`config.mk`:
```
export PLATFORM = ihp-sg13g2
export DESIGN_NAME = fb_pattern_writer
export DESIGN_NICKNAME = d
export VERILOG_FILES = /design/src/rtl/fb_pattern_writer.sv
export SDC_FILE = /design/constraint.sdc
export NUM_CORES = 1
export LEC_CHECK = 0
export BUFFER_PORTS_ARGS = -buffer_cell sg13g2_buf_2
export CAP_MARGIN = 20
export CORE_MARGIN = 24
export CORE_UTILIZATION = 26
export CTS_BUF_LIST = sg13g2_buf_16
export DETAILED_ROUTE_END_ITERATION = 8
export MAX_ROUTING_LAYER = Metal4
export PLACE_DENSITY_LB_ADDON = 0.25
export SKIP_CTS_REPAIR_TIMING = 1
export SLEW_MARGIN = 20
export SYNTH_ARGS = -nofsm -noshare
export SYNTH_HDL_FRONTEND = slang
export SYNTH_SLANG_ARGS = --single-unit
```
`constraint.sdc`:
```
create_clock -name clk -period 1.8 [get_ports clk]
set_input_delay 0.09 -clock clk [delete_from_list [all_inputs] [get_ports clk]]
set_output_delay 0.09 -clock clk [all_outputs]
set_load 0.05 [all_outputs]
```
`src/rtl/fb_pattern_writer.sv`:
```
// rtl/fb_pattern_writer.sv - framebuffer test-pattern writer with ack handshake and timeout
//
// Ports:
//   clk              single clock
//   rst              synchronous active-high reset
//   start            begin a run (level-sampled in IDLE)
//   stop             abort the run (deferred while a write handshake is in flight)
//   mode             0 WALK, 1 FILL, 2 CLEAR, 3 CHECKER
//   pattern_data     byte written in WALK and FILL
//   fb_we            framebuffer write enable, high only in WRITE
//   fb_w_xpos        write x position
//   fb_w_ypos        write y position
//   fb_din           write data
//   fb_w_data_valid  write acknowledge from the framebuffer
//   busy             run in progress
//   done             one-cycle pulse on normal end of run
//   err              sticky acknowledge-timeout flag
module fb_pattern_writer #(
  parameter int FB_WIDTH    = 128,
  parameter int FB_HEIGHT   = 64,
  parameter int TICK_CYCLES = 27000000,
  parameter int ACK_TIMEOUT = 1024,
  parameter int XW          = 8,
  parameter int YW          = 8
) (
  input  logic          clk,
  input  logic          rst,
  input  logic          start,
  input  logic          stop,
  input  logic [1:0]    mode,
  input  logic [7:0]    pattern_data,
  output logic          fb_we,
  output logic [XW-1:0] fb_w_xpos,
  output logic [YW-1:0] fb_w_ypos,
  output logic [7:0]    fb_din,
  input  logic          fb_w_data_valid,
  output logic          busy,
  output logic          done,
  output logic          err
);

  localparam logic [1:0] MODE_WALK    = 2'd0;
  localparam logic [1:0] MODE_CLEAR   = 2'd2;
  localparam logic [1:0] MODE_CHECKER = 2'd3;

  localparam int TW = $clog2(TICK_CYCLES + 1);
  localparam int AW = $clog2(ACK_TIMEOUT + 1);

  localparam logic [XW-1:0] X_LAST    = XW'(FB_WIDTH - 1);
  localparam logic [YW-1:0] Y_LAST    = YW'(FB_HEIGHT - 1);
  localparam logic [TW-1:0] TICK_LAST = TW'(TICK_CYCLES - 1);
  localparam logic [AW-1:0] TO_LAST   = AW'(ACK_TIMEOUT - 1);

  typedef enum logic [2:0] {
    IDLE,
    WAIT_TICK,
    WRITE,
    ACK_LOW,
    ADVANCE,
    FINISH
  } state_t;

  state_t          state;
  logic [1:0]      mode_q;
  logic [7:0]      data_q;
  logic [XW-1:0]   cur_x;
  logic [YW-1:0]   cur_y;
  logic [TW-1:0]   tick_cnt;
  logic [AW-1:0]   to_cnt;
  logic            stop_pend;

  logic [XW-1:0]   nx;
  logic [YW-1:0]   ny;
  logic            frame_last;

  function automatic logic [7:0] pixel_data(input logic [1:0]    m,
                                            input logic [7:0]    d,
                                            input logic [XW-1:0] px,
                                            input logic [YW-1:0] py);
    logic [7:0] r;
    case (m)
      MODE_CLEAR:   r = 8'h00;
      MODE_CHECKER: r = (px[0] ^ py[0]) ? 8'hAA : 8'h55;
      default:      r = d;
    endcase
    return r;
  endfunction

  // Next cursor position in raster order; wraps to (0,0) after the last pixel.
  always_comb begin
    frame_last = 1'b0;
    nx         = cur_x + 1'b1;
    ny         = cur_y;
    if (cur_x == X_LAST) begin
      nx = '0;
      if (cur_y == Y_LAST) begin
        ny         = '0;
        frame_last = 1'b1;
      end else begin
        ny = cur_y + 1'b1;
      end
    end
  end

  always_ff @(posedge clk) begin
    if (rst) begin
      state     <= IDLE;
      mode_q    <= '0;
      data_q    <= '0;
      cur_x     <= '0;
      cur_y     <= '0;
      tick_cnt  <= '0;
      to_cnt    <= '0;
      stop_pend <= 1'b0;
      fb_we     <= 1'b0;
      fb_w_xpos <= '0;
      fb_w_ypos <= '0;
      fb_din    <= '0;
      busy      <= 1'b0;
      done      <= 1'b0;
      err       <= 1'b0;
    end else begin
      done <= 1'b0;
      case (state)
        IDLE: begin
          fb_we <= 1'b0;
          if (start) begin
            mode_q    <= mode;
            data_q    <= pattern_data;
            cur_x     <= '0;
            cur_y     <= '0;
            tick_cnt  <= '0;
            to_cnt    <= '0;
            stop_pend <= 1'b0;
            busy      <= 1'b1;
            if (mode == MODE_WALK) begin
              state <= WAIT_TICK;
            end else begin
              state     <= WRITE;
              fb_we     <= 1'b1;
              fb_w_xpos <= '0;
              fb_w_ypos <= '0;
              fb_din    <= pixel_data(mode, pattern_data, '0, '0);
            end
          end
        end

        WAIT_TICK: begin
          if (stop) begin
            state    <= IDLE;
            busy     <= 1'b0;
            tick_cnt <= '0;
          end else if (tick_cnt == TICK_LAST) begin
            tick_cnt  <= '0;
            to_cnt    <= '0;
            state     <= WRITE;
            fb_we     <= 1'b1;
            fb_w_xpos <= cur_x;
            fb_w_ypos <= cur_y;
            fb_din    <= pixel_data(mode_q, data_q, cur_x, cur_y);
          end else begin
            tick_cnt <= tick_cnt + 1'b1;
          end
        end

        WRITE: begin
          if (fb_w_data_valid) begin
            fb_we     <= 1'b0;
            to_cnt    <= '0;
            stop_pend <= stop_pend | stop;
            state     <= ACK_LOW;
          end else if (to_cnt == TO_LAST) begin
            // Abandon the write; a pending stop is moot once the run is aborted.
            err       <= 1'b1;
            fb_we     <= 1'b0;
            busy      <= 1'b0;
            to_cnt    <= '0;
            stop_pend <= 1'b0;
            state     <= IDLE;
          end else begin
            to_cnt    <= to_cnt + 1'b1;
            stop_pend <= stop_pend | stop;
          end
        end

        // Hold off the next write until the acknowledge has been released.
        ACK_LOW: begin
          stop_pend <= stop_pend | stop;
          if (!fb_w_data_valid) begin
            state <= ADVANCE;
          end
        end

        ADVANCE: begin
          if (stop || stop_pend) begin
            stop_pend <= 1'b0;
            busy      <= 1'b0;
            state     <= IDLE;
          end else begin
            cur_x <= nx;
            cur_y <= ny;
            if (mode_q == MODE_WALK) begin
              state <= WAIT_TICK;
            end else if (frame_last) begin
              done  <= 1'b1;
              state <= FINISH;
            end else begin
              to_cnt    <= '0;
              state     <= WRITE;
              fb_we     <= 1'b1;
              fb_w_xpos <= nx;
              fb_w_ypos <= ny;
              fb_din    <= pixel_data(mode_q, data_q, nx, ny);
            end
          end
        end

        FINISH: begin
          busy  <= 1'b0;
          state <= IDLE;
        end

        default: begin
          fb_we <= 1'b0;
          busy  <= 1'b0;
          state <= IDLE;
        end
      endcase
    end
  end

endmodule

```
# == Yosys cells after proc, flatten, opt, wreduce, memory -nomap -nowiden ==
# Cells that the tools add are included.
# totals
latch_bits,0
rom_bits,0
output_inout_bits,28
regBits,94
elab_cells,155
ramBits,0
inputBits,15
n_memories,0
# classes
n_reduce_logical,21
mux,81
n_mul,0
n_bitwise,7
eq_ne,27
div,0
shift,0
n_addsub,4
order_cmp,0
# ops
op,count
8-bit 2-to-1 mux,27
11-bit 2-to-1 mux,8
8-bit case mux with 2 select lines,5
25-bit 2-to-1 mux,3
8-bit case mux with 3 select lines,3
25-bit case mux with 2 select lines,1
11-bit case mux with 4 select lines,1
3-bit 2-to-1 mux,9
25-bit by 1-bit adder with 25-bit output (second input constant),1
25-bit equality test (second input constant),1
2-bit != test (second input constant),12
1-bit 2-to-1 mux,19
8-bit by 1-bit adder with 8-bit output (second input constant),2
3-bit case mux with 5 select lines,1
7-bit AND reduction,2
11-bit by 1-bit adder with 11-bit output (second input constant),1
11-bit by 10-bit equality test with 1-bit output (second input constant),1
1-bit case mux with 5 select lines,2
3-bit AND reduction,3
2-bit equality test (second input constant),4
8-bit by 6-bit equality test with 1-bit output (second input constant),1
8-bit by 7-bit equality test with 1-bit output (second input constant),1
8-bit AND reduction,1
4-bit nonzero test,2
other kinds (19),29

# == Logic depth before layout (Yosys ltp) ==
# Gate-level depths: netlist of the first run.
# logic_depth
ltp_word,10
ltp_mapped,10

# == Least setup slack after synthesis of the first run ==
# No wires, ideal clock.
# synth_timing
kind,register -> register
startpoint,register tick_cnt[10]
endpoint,register fb_w_ypos[7]
arrival_ps,1193
synth_period_minus_slack_ps,1331
stages_incl_launch_ff,10
required_time_ps,1662
path_slack_ps,469
n_path_buf,4
path_cell_list,dfrbpq_1 -> buf_8 -> and4_1 -> nand4_1 -> nor4_2 -> a22oi_1 -> buf_4 -> buf_16 -> buf_16 -> a221oi_1
# synth_via
elab_chain_cells,3
# synth_lines
element,line,text
"start, declared",68,logic [TW-1:0] tick_cnt;
"start signal, assigned",162,tick_cnt <= tick_cnt + 1'b1;
25-bit equality test,153,end else if (tick_cnt == TICK_LAST) begin
2-bit != test (no line),n/a,
8-bit AND reduction (no line),n/a,
"end signal, assigned",159,fb_w_ypos <= cur_y;
"end signal, assigned",212,fb_w_ypos <= ny;
"end, declared",34,"output logic [YW-1:0] fb_w_ypos,"
# Every way passes these cells.
# A chain may end at the register's enable or synchronous reset.

# == Worst setup path after layout of the first run ==
# layout_timing
startpoint,register tick_cnt[2]
endpoint,register to_cnt[7]
# layout_via
elab_chain_cells,3
# layout_lines
element,line,text
25-bit equality test,153,
2-bit != test (no line),n/a,
7-bit AND reduction (no line),n/a,
"end signal, assigned",181,to_cnt <= to_cnt + 1'b1;
"end, declared",69,logic [AW-1:0] to_cnt;
# Every way passes these cells.

==> impl_metrics.tcl, run 1 <==
set metrics [dict create \
    slowest_delay_ps 230 \
    drive_gt1_share_pct 8.57 \
    startpoint "tick_cnt[2]" \
    fmax_ghz 0.609 \
    drc 0 \
    worst_ep_required_time_ps 1890 \
    path_max_fanout 8 \
    cts_root_buf "buf_16" \
    max_cap_viol_count 0 \
    slowest_stage "nor4_2" \
    first_iter_violations 216 \
    cts_tree "built" \
    cts_sinks 94 \
    fin_skew_ps 4.44 \
    cpMostUsedCell "buf_1" \
    timing.rr.start "tick_cnt[2]" \
    grt_pass1_vias 5292 \
    yosysSeqAreaShare_pct 44.5 \
    antenna_cells 0 \
    fin_crit_ps 1640 \
    syn_to_final_growth_pct 16.1 \
    ys.flop_type "dfrbpq_1" \
    fillCellCount 2676 \
    coreArea_um2 39200 \
    slew_headroom_pct 84.2 \
    num_vias 5054 \
    htreeDepth 4 \
    max-vdd-ir-drop_mv 6.71 \
    layout.nets 878 \
    path_cells "nand4_1 -> or2_1 -> nor4_2 -> buf_1 -> buf_1 -> a221oi_1 -> buf_1 -> o21ai_1 -> a21oi_1" \
    critPathTopFamily "simple AND/OR/NAND/NOR gates" \
    hp-class "in -> reg" \
    critPathBufInv 3 \
    worst_slew_pin_slew_ps 397 \
    syn-cell-area_um2 10400 \
    drv_fanout 1 \
    cts_buffers 17 \
    clkTransAtPathRegs_ps 30 \
    rows 52 \
    setup_tns_ps 0 \
    place_hpwl_um 16000 \
    crit_arrival_ps 1740 \
    overflow 0 \
    start_util_pct 26.4 \
    hold_violations 0 \
    clockBufferDepth 2 \
    totalWireLength_um 20600 \
    yosysTopAreaCell "dfrbpq_1" \
    ys_warn_count 1 \
    clk_latency_ps 220 \
    io_pins 43 \
    die_h_um 248 \
    io_buffers 42 \
    whs_ps 53.0 \
    dieArea_um2 61300 \
    finalSetupViolations 0 \
    hold_start "pattern_data[7]" \
    viasPerCell 5.86 \
    layout.cells.non_filler 863 \
    fin_util_pct 30.7 \
    rsz0062_at_grt "false" \
    taps 0 \
    antenna_found_initial 0 \
    slew_viol_final 0 \
    synth_most_common_cell "dfrbpq_1" \
    cp-start-kind "flip-flop" \
    grt_first_pass_wirelength_um 33200 \
    p_leak_nw 1730 \
    endpoint_kind "flip-flop" \
    gp_congestion 0.574 \
    p_per_area_nw_per_um2 512 \
    finalCritPeriodShare_pct 91.3 \
    wl_per_cell_um 23.9 \
    status "complete, but fails checks" \
    avgSynthCellArea_um2 14.7 \
    die_width_um 248 \
    violations "fanout limit" \
    ys_ff_latch 94 \
    synth_top_area_share_pct 44.5 \
    rrSetupSlack_ps 160 \
    synth_cell_types 34 \
    yosys-top-cells-count "94 x dfrbpq_1, 86 x a21oi_1, 69 x nor2_1" \
    synthCells 703 \
    critical_path_class "reg -> reg" \
    ant_nets 0 \
    drtPass1Iterations 4 \
    grt_max_degree 17 \
    grt_use_total_pct 6.42 \
    synth.area.top_cells "dfrbpq_1 44%, a21oi_1 7.5%, nor2_1 4.8%" \
    place_inst 842 \
]
[metrics by stage]
step / setup WS, ps / instance area [µm²] / total power, mW
finish: 157 / 12000 / 6.15
detailed placement: 153 / 11200 / 4.14
floorplan: 469 / 11000 / 3.91
global route: 4.95 / 12000 / 6.43
global placement: 245 / 11200 / 4.14
CTS: 141 / 12000 / 6.22
[area by class of cell]
type                       count  area (µm²)  area share, %
inverter                      31         169           1.40
timing repair buffer         110         891           7.41
multi-input combinational    515        4890           40.7
clock inverter                 2        10.9         0.0906
sequential                    94        4600           38.3
tie                           94         682           5.68
clock buffer                  17         771           6.42
[flip-flops by register name, indices dropped and copies added (netlist names), 3 cells and up]
name / count
fb_w_ypos: 8
fb_din: 8
state: 3
cur_y: 8
cur_x: 8
tick_cnt: 25
to_cnt: 11
fb_w_xpos: 8
data_q: 8
[path summary, 6_finish.rpt]
path | depth (start not counted) | endpoint
worst max register to register | 9 | to_cnt[7]
worst min register to register | 2 | err
worst min-delay path | 3 | data_q[7]
worst max-delay path | 9 | to_cnt[7]
[cells by family after synthesis]
group	Yosys count	synth area share, %
and+or+nand+nor	335	29.1
AOI/OAI and AO/OA	164	15.8
DFF	94	44.5
buffers and inverters	93	8.27
xor gates and xnor gates	16	2.24
other	1	0.0701
[worst register-to-register path: stages, from the launching register on]
cell and delay, ps:
dfrbpq_1 220, nand4_1 170, or2_1 180, nor4_2 230, buf_1 120, buf_1 90, a221oi_1 130, buf_1 180
o21ai_1 130, a21oi_1 70
[cells in the final DEF (no fill, tap or decap), types with 2 or more instances in the layout]
cell type,count
and3_1,7
or3_1,5
nand3b_1,4
and2_1,17
nor3_1,50
nor2_1,68
buf_16,17
xnor2_1,6
nor2b_1,31
nor2_2,3
nand3_1,20
tiehi,94
a21o_1,16
xor2_1,10
buf_2,47
nand2_1,61
dfrbpq_1,94
nand2_2,2
or2_1,9
inv_1,33
a21oi_1,86
buf_1,62
and4_1,5
nand2b_1,11
or4_1,2
a221oi_1,14
o21ai_1,40
a22oi_1,8
nand4_1,26
nor4_1,10
nor4_2,3
[layer usage]
metal	track usage, %	routed length [µm]	vias to the layer above	share of wire [%]
Metal5	-	0	-	0
Metal3	7.89	9450	42	46
Metal4	0	183	0	0.89
Metal1	-	-	2732	-
Metal2	11.0	11000	2280	53
[report_power, final]
group | internal [mW] | total (mW) | switching, mW
clock | 1.37 | 2.04 | 0.672
sequential | 3.02 | 3.08 | 0.0592
combinational | 0.340 | 1.03 | 0.689
No activity file was read; power rests on OpenSTA's default activity.
==> inputs of run 2 (changes only) <==
HOLD_SLACK_MARGIN = 0.06   (was not set)
REMOVE_ABC_BUFFERS = 1   (was not set)
==> impl_metrics.tcl, run 2 (synthesis results as in run 1) <==
set metrics [dict create \
    p_leak_nw 1720 \
    rows 52 \
    p_per_area_nw_per_um2 504 \
    crit_arrival_ps 1730 \
    htreeDepth 4 \
    antenna_found_initial 0 \
    antenna_cells 0 \
    route.metal4.wl_um 416 \
    grt_max_degree 17 \
    metal2_length_um 10900 \
    clockBufferDepth 2 \
    drv_fanout 1 \
    final_cell_area_um2 12200 \
    setup_tns_ps 0 \
    io_pins 43 \
    clkTransAtPathRegs_ps 30 \
    grt_first_pass_wirelength_um 33400 \
    slowest_delay_ps 250 \
    viasPerCell 5.82 \
    finalSetupViolations 0 \
    cpMostUsedCell "buf_1" \
    wl_per_cell_um 24.0 \
    worst_ep_required_time_ps 1900 \
    path_max_fanout 8 \
    grt_pass1_vias 5346 \
    cp-start-kind "flip-flop" \
    max-vdd-ir-drop_mv 14.2 \
    drive_gt1_share_pct 8.09 \
    fin_skew_ps 12.2 \
    mostFrequentLayoutCells "94 x dfrbpq_1, 94 x tiehi, 86 x a21oi_1, 73 x buf_1, 69 x nor2_1" \
    drc 0 \
    violations "fanout limit" \
    hold_violations 0 \
    cts_tree "built" \
    io_buffers 42 \
    clk_latency_ps 230 \
    rsz0062_at_grt "false" \
    coreArea_um2 39200 \
    slew_headroom_pct 86.1 \
    die_h_um 248 \
    slowest_stage "dfrbpq_1" \
    first_iter_violations 269 \
    path_cells "nand3_1 -> nor2_1 -> nand4_1 -> a22oi_1 -> buf_1 -> buf_1 -> buf_1 -> nand2_1 -> a21oi_1" \
    drtPass1Iterations 4 \
    top_regs "tick_cnt: 25 flops, to_cnt: 11 flops" \
    critical_path_class "reg -> reg" \
    cts_buffers 17 \
    cts_root_buf "buf_16" \
    die_width_um 248 \
    start_util_pct 26.4 \
    total_power_mw 6.14 \
    whs_ps 68.4 \
    syn_to_final_growth_pct 17.5 \
    placed_cell_area_um2 11200 \
    gp_congestion 0.607 \
    ant_nets 0 \
    dieArea_um2 61300 \
    hp-class "in -> reg" \
    fmax_ghz 0.612 \
    wl_metal3_um 9700 \
    fin_util_pct 31.1 \
    taps 0 \
    largest_reg_flops 25 \
    finalCritPeriodShare_pct 90.8 \
    max_cap_viol_count 0 \
    regMostFlops "tick_cnt" \
    worst_slew_pin_slew_ps 347 \
    cts_sinks 94 \
    overflow 0 \
    layout.nets 893 \
    fin_crit_ps 1630 \
    grt_use_total_pct 6.45 \
    totalWireLength_um 21000 \
    slew_viol_final 0 \
    dr.max_layer_used "Metal4" \
    place_hpwl_um 16200 \
    status "complete, but fails checks" \
    endpoint_kind "flip-flop" \
    num_vias 5113 \
]
## run 2: final timing paths
| path | from | to | slack [ps] | cells after the start |
|---|---|---|---|---|
| hold / removal | pattern_data[5] | data_q[5] | 70 | 3 |
| setup / recovery | cur_x[1] | fb_din[5] | 170 | 9 |
| hold reg to reg | err | err | 290 | 2 |
| setup reg to reg | cur_x[1] | fb_din[5] | 170 | 9 |
## run 2: power by group
part | switching [mW] | total, mW | internal, mW
sequential | 0.0569 | 3.08 | 3.02
combinational | 0.688 | 1.03 | 0.342
clock | 0.660 | 2.03 | 1.36
## run 2: layout make-up
cell class,instances,area (µm²)
multi-input combinational,515,4890
sequential,94,4600
tie,94,682
inverter,31,169
fill,2655,27000
timing repair buffer,125,1050
clock buffer,17,771
clock inverter,2,10.9
## run 2: routing by layer
metal / vias up / track usage, %
Metal5: - / -
Metal1: 2766 / -
Metal4: 0 / 0.0564
Metal3: 79 / 7.71
Metal2: 2268 / 11.3
## run 2: stage by stage
stage / instances / setup slack, ps
6_report: 878 / 166
5_1_grt: 878 / 2.23
4_1_cts: 867 / 116
3_5_place_dp: 848 / 132
3_3_place_gp: 848 / 113
2_1_floorplan: 734 / -281
## run 2: critical path: cells and delay by family, from the launching register on
family                 cells  cell delay (ps)
buffers and inverters      3              480
flip-flops                 1              250
AO/OA/AOI/OAI              2              240
AND/OR/NAND/NOR            4              550
==> inputs of run 3 (changes only) <==
--- a/config.mk
+++ b/config.mk
@@ -10,5 +10,4 @@
 export CORE_MARGIN = 24
 export CORE_UTILIZATION = 26
-export CTS_BUF_LIST = sg13g2_buf_16
 export DETAILED_ROUTE_END_ITERATION = 8
 export HOLD_SLACK_MARGIN = 0.06
==> constraint.sdc (replaced) <==
create_clock -name clk -period 1.8 [get_ports clk]
set_input_delay 0 -clock clk [delete_from_list [all_inputs] [get_ports clk]]
set_output_delay 0 -clock clk [all_outputs]
set_load 0.05 [all_outputs]
==> impl_metrics.tcl, run 3 (synthesis results as in run 1) <==
set metrics [dict create \
    clk_latency_ps 300 \
    p_per_area_nw_per_um2 498 \
    status "complete, but fails checks" \
    first_iter_violations 178 \
    viasPerCell 5.86 \
    rows 52 \
    syn_to_final_growth_pct 18.3 \
    start_util_pct 26.4 \
    ant_nets 0 \
    endpoint_kind "flip-flop" \
    register_area_um2 4600 \
    largest_reg_flops 25 \
    dieArea_um2 61300 \
    die_h_um 248 \
    placed_cell_area_um2 11200 \
    multi_input_area_um2 4890 \
    worst_slew_pin_slew_ps 441 \
    final_cell_area_um2 12200 \
    drc 0 \
    slew_viol_final 0 \
    htreeDepth 4 \
    min_to "busy" \
    finalSetupViolations 0 \
    grt_use_total_pct 6.33 \
    crit_arrival_ps 1880 \
    coreArea_um2 39200 \
    num_vias 5168 \
    critPathTopFamily "compound AO/OA/AOI/OAI gates" \
    fmax_ghz 0.591 \
    fin_ws_ps 109 \
    cp-start-kind "flip-flop" \
    layout.nets 897 \
    r2r_end "state[1]" \
    clockBufferDepth 2 \
    dp_slack_ps 139 \
    overflow 0 \
    cts_root_buf "buf_8" \
    cpMostUsedCell "o21ai_1" \
    path_max_fanout 6 \
    antenna_cells 0 \
    hp-class "in -> reg" \
    grt_first_pass_wirelength_um 33200 \
    gp_congestion 0.608 \
    finalCritPeriodShare_pct 93.9 \
    rrSetupSlack_ps 110 \
    drv_fanout 1 \
    max-vdd-ir-drop_mv 8.37 \
    violations "fanout limit" \
    top_regs "tick_cnt: 25 flops, to_cnt: 11 flops" \
    critPathBufInv 1 \
    p_leak_nw 1720 \
    hold_start "fb_w_data_valid" \
    drtPass1Iterations 4 \
    taps 0 \
    path_cells "and3_1 -> nand4_1 -> o21ai_1 -> a21oi_1 -> o21ai_1 -> a221oi_1 -> dlygate4sd3_1" \
    cts_tree "built" \
    slowest_delay_ps 400 \
    mostFrequentLayoutCells "94 x dfrbpq_1, 94 x tiehi, 86 x a21oi_1, 70 x buf_1, 69 x nor2_1" \
    hold_path_depth 4 \
    antenna_found_initial 0 \
    reg2reg_depth 7 \
    fin_crit_ps 1690 \
    max_cap_viol_count 0 \
    regMostFlops "tick_cnt" \
    clkTransAtPathRegs_ps 30 \
    io_pins 43 \
    io_buffers 42 \
    wl_per_cell_um 23.5 \
    totalWireLength_um 20700 \
    die_width_um 248 \
    critical_path_class "reg -> reg" \
    hold_violations 0 \
    fin_skew_ps 7.27 \
    whs_ps 77.5 \
    drive_gt1_share_pct 7.94 \
    worst_ep_required_time_ps 1990 \
    fillCellCount 2659 \
    grt_max_degree 17 \
    cts_buffers 17 \
    slew_headroom_pct 82.4 \
    cts_sinks 94 \
    grt_pass1_vias 5418 \
    slowest_stage "dlygate4sd3_1" \
    timing.rr.start "to_cnt[0]" \
    place_hpwl_um 15900 \
]
-- run 3: per-stage QoR --
step / TNS [ps] / std cells / total power [mW] / util (%)
2_1_floorplan: -5640 / 734 / 3.75 / -
3_3_place_gp: 0 / 846 / 4.13 / 28.7
3_5_place_dp: 0 / 846 / 4.13 / 28.7
4_1_cts: 0 / 865 / 6.15 / 30.6
5_1_grt: -12.9 / 882 / 6.38 / 31.3
6_report: 0 / 882 / 6.10 / 31.3
-- run 3: worst max-delay path by stage --
stage	from	depth (start not counted)	slack [ps]	to
after floorplan	cur_x[0]	6	-280	fb_w_xpos[3]
after global placement	cur_y[5]	8	150	fb_w_ypos[7]
after detailed placement	cur_y[5]	8	140	fb_w_ypos[6]
after CTS	cur_y[5]	8	120	fb_w_ypos[6]
after global routing	cur_x[1]	8	-10	fb_w_ypos[5]
final	to_cnt[0]	7	110	state[1]
-- run 3: area by class of cell --
class	count	share of cell area, %
Inverter	31	1.38
Tie cell	94	5.57
Clock inverter	2	0.0889
Sequential cell	94	37.6
Timing Repair Buffer	129	9.35
Clock buffer	17	6.12
Multi-Input combinational cell	515	39.9
-- run 3: worst reg2reg max path, delay by kind of cell, from the launching register on --
kind | cells | stage delay [ps]
AND/OR/NAND/NOR | 2 | 470
AO/OA/AOI/OAI | 4 | 490
buffers and inverters | 1 | 400
flip-flops | 1 | 210
-- run 3: where the power goes --
| part | switching, mW | internal (mW) | total [mW] |
|---|---|---|---|
| combinational | 0.687 | 0.352 | 1.04 |
| clock | 0.650 | 1.33 | 1.99 |
| sequential | 0.0583 | 3.02 | 3.08 |
-- run 3: metal layers --
metal / track usage, % / wire (µm) / up-vias
Metal1: - / - / 2779
Metal3: 7.90 / 9690 / 48
Metal4: 0 / 269 / 0
Metal5: - / 0 / -
Metal2: 10.7 / 10800 / 2341
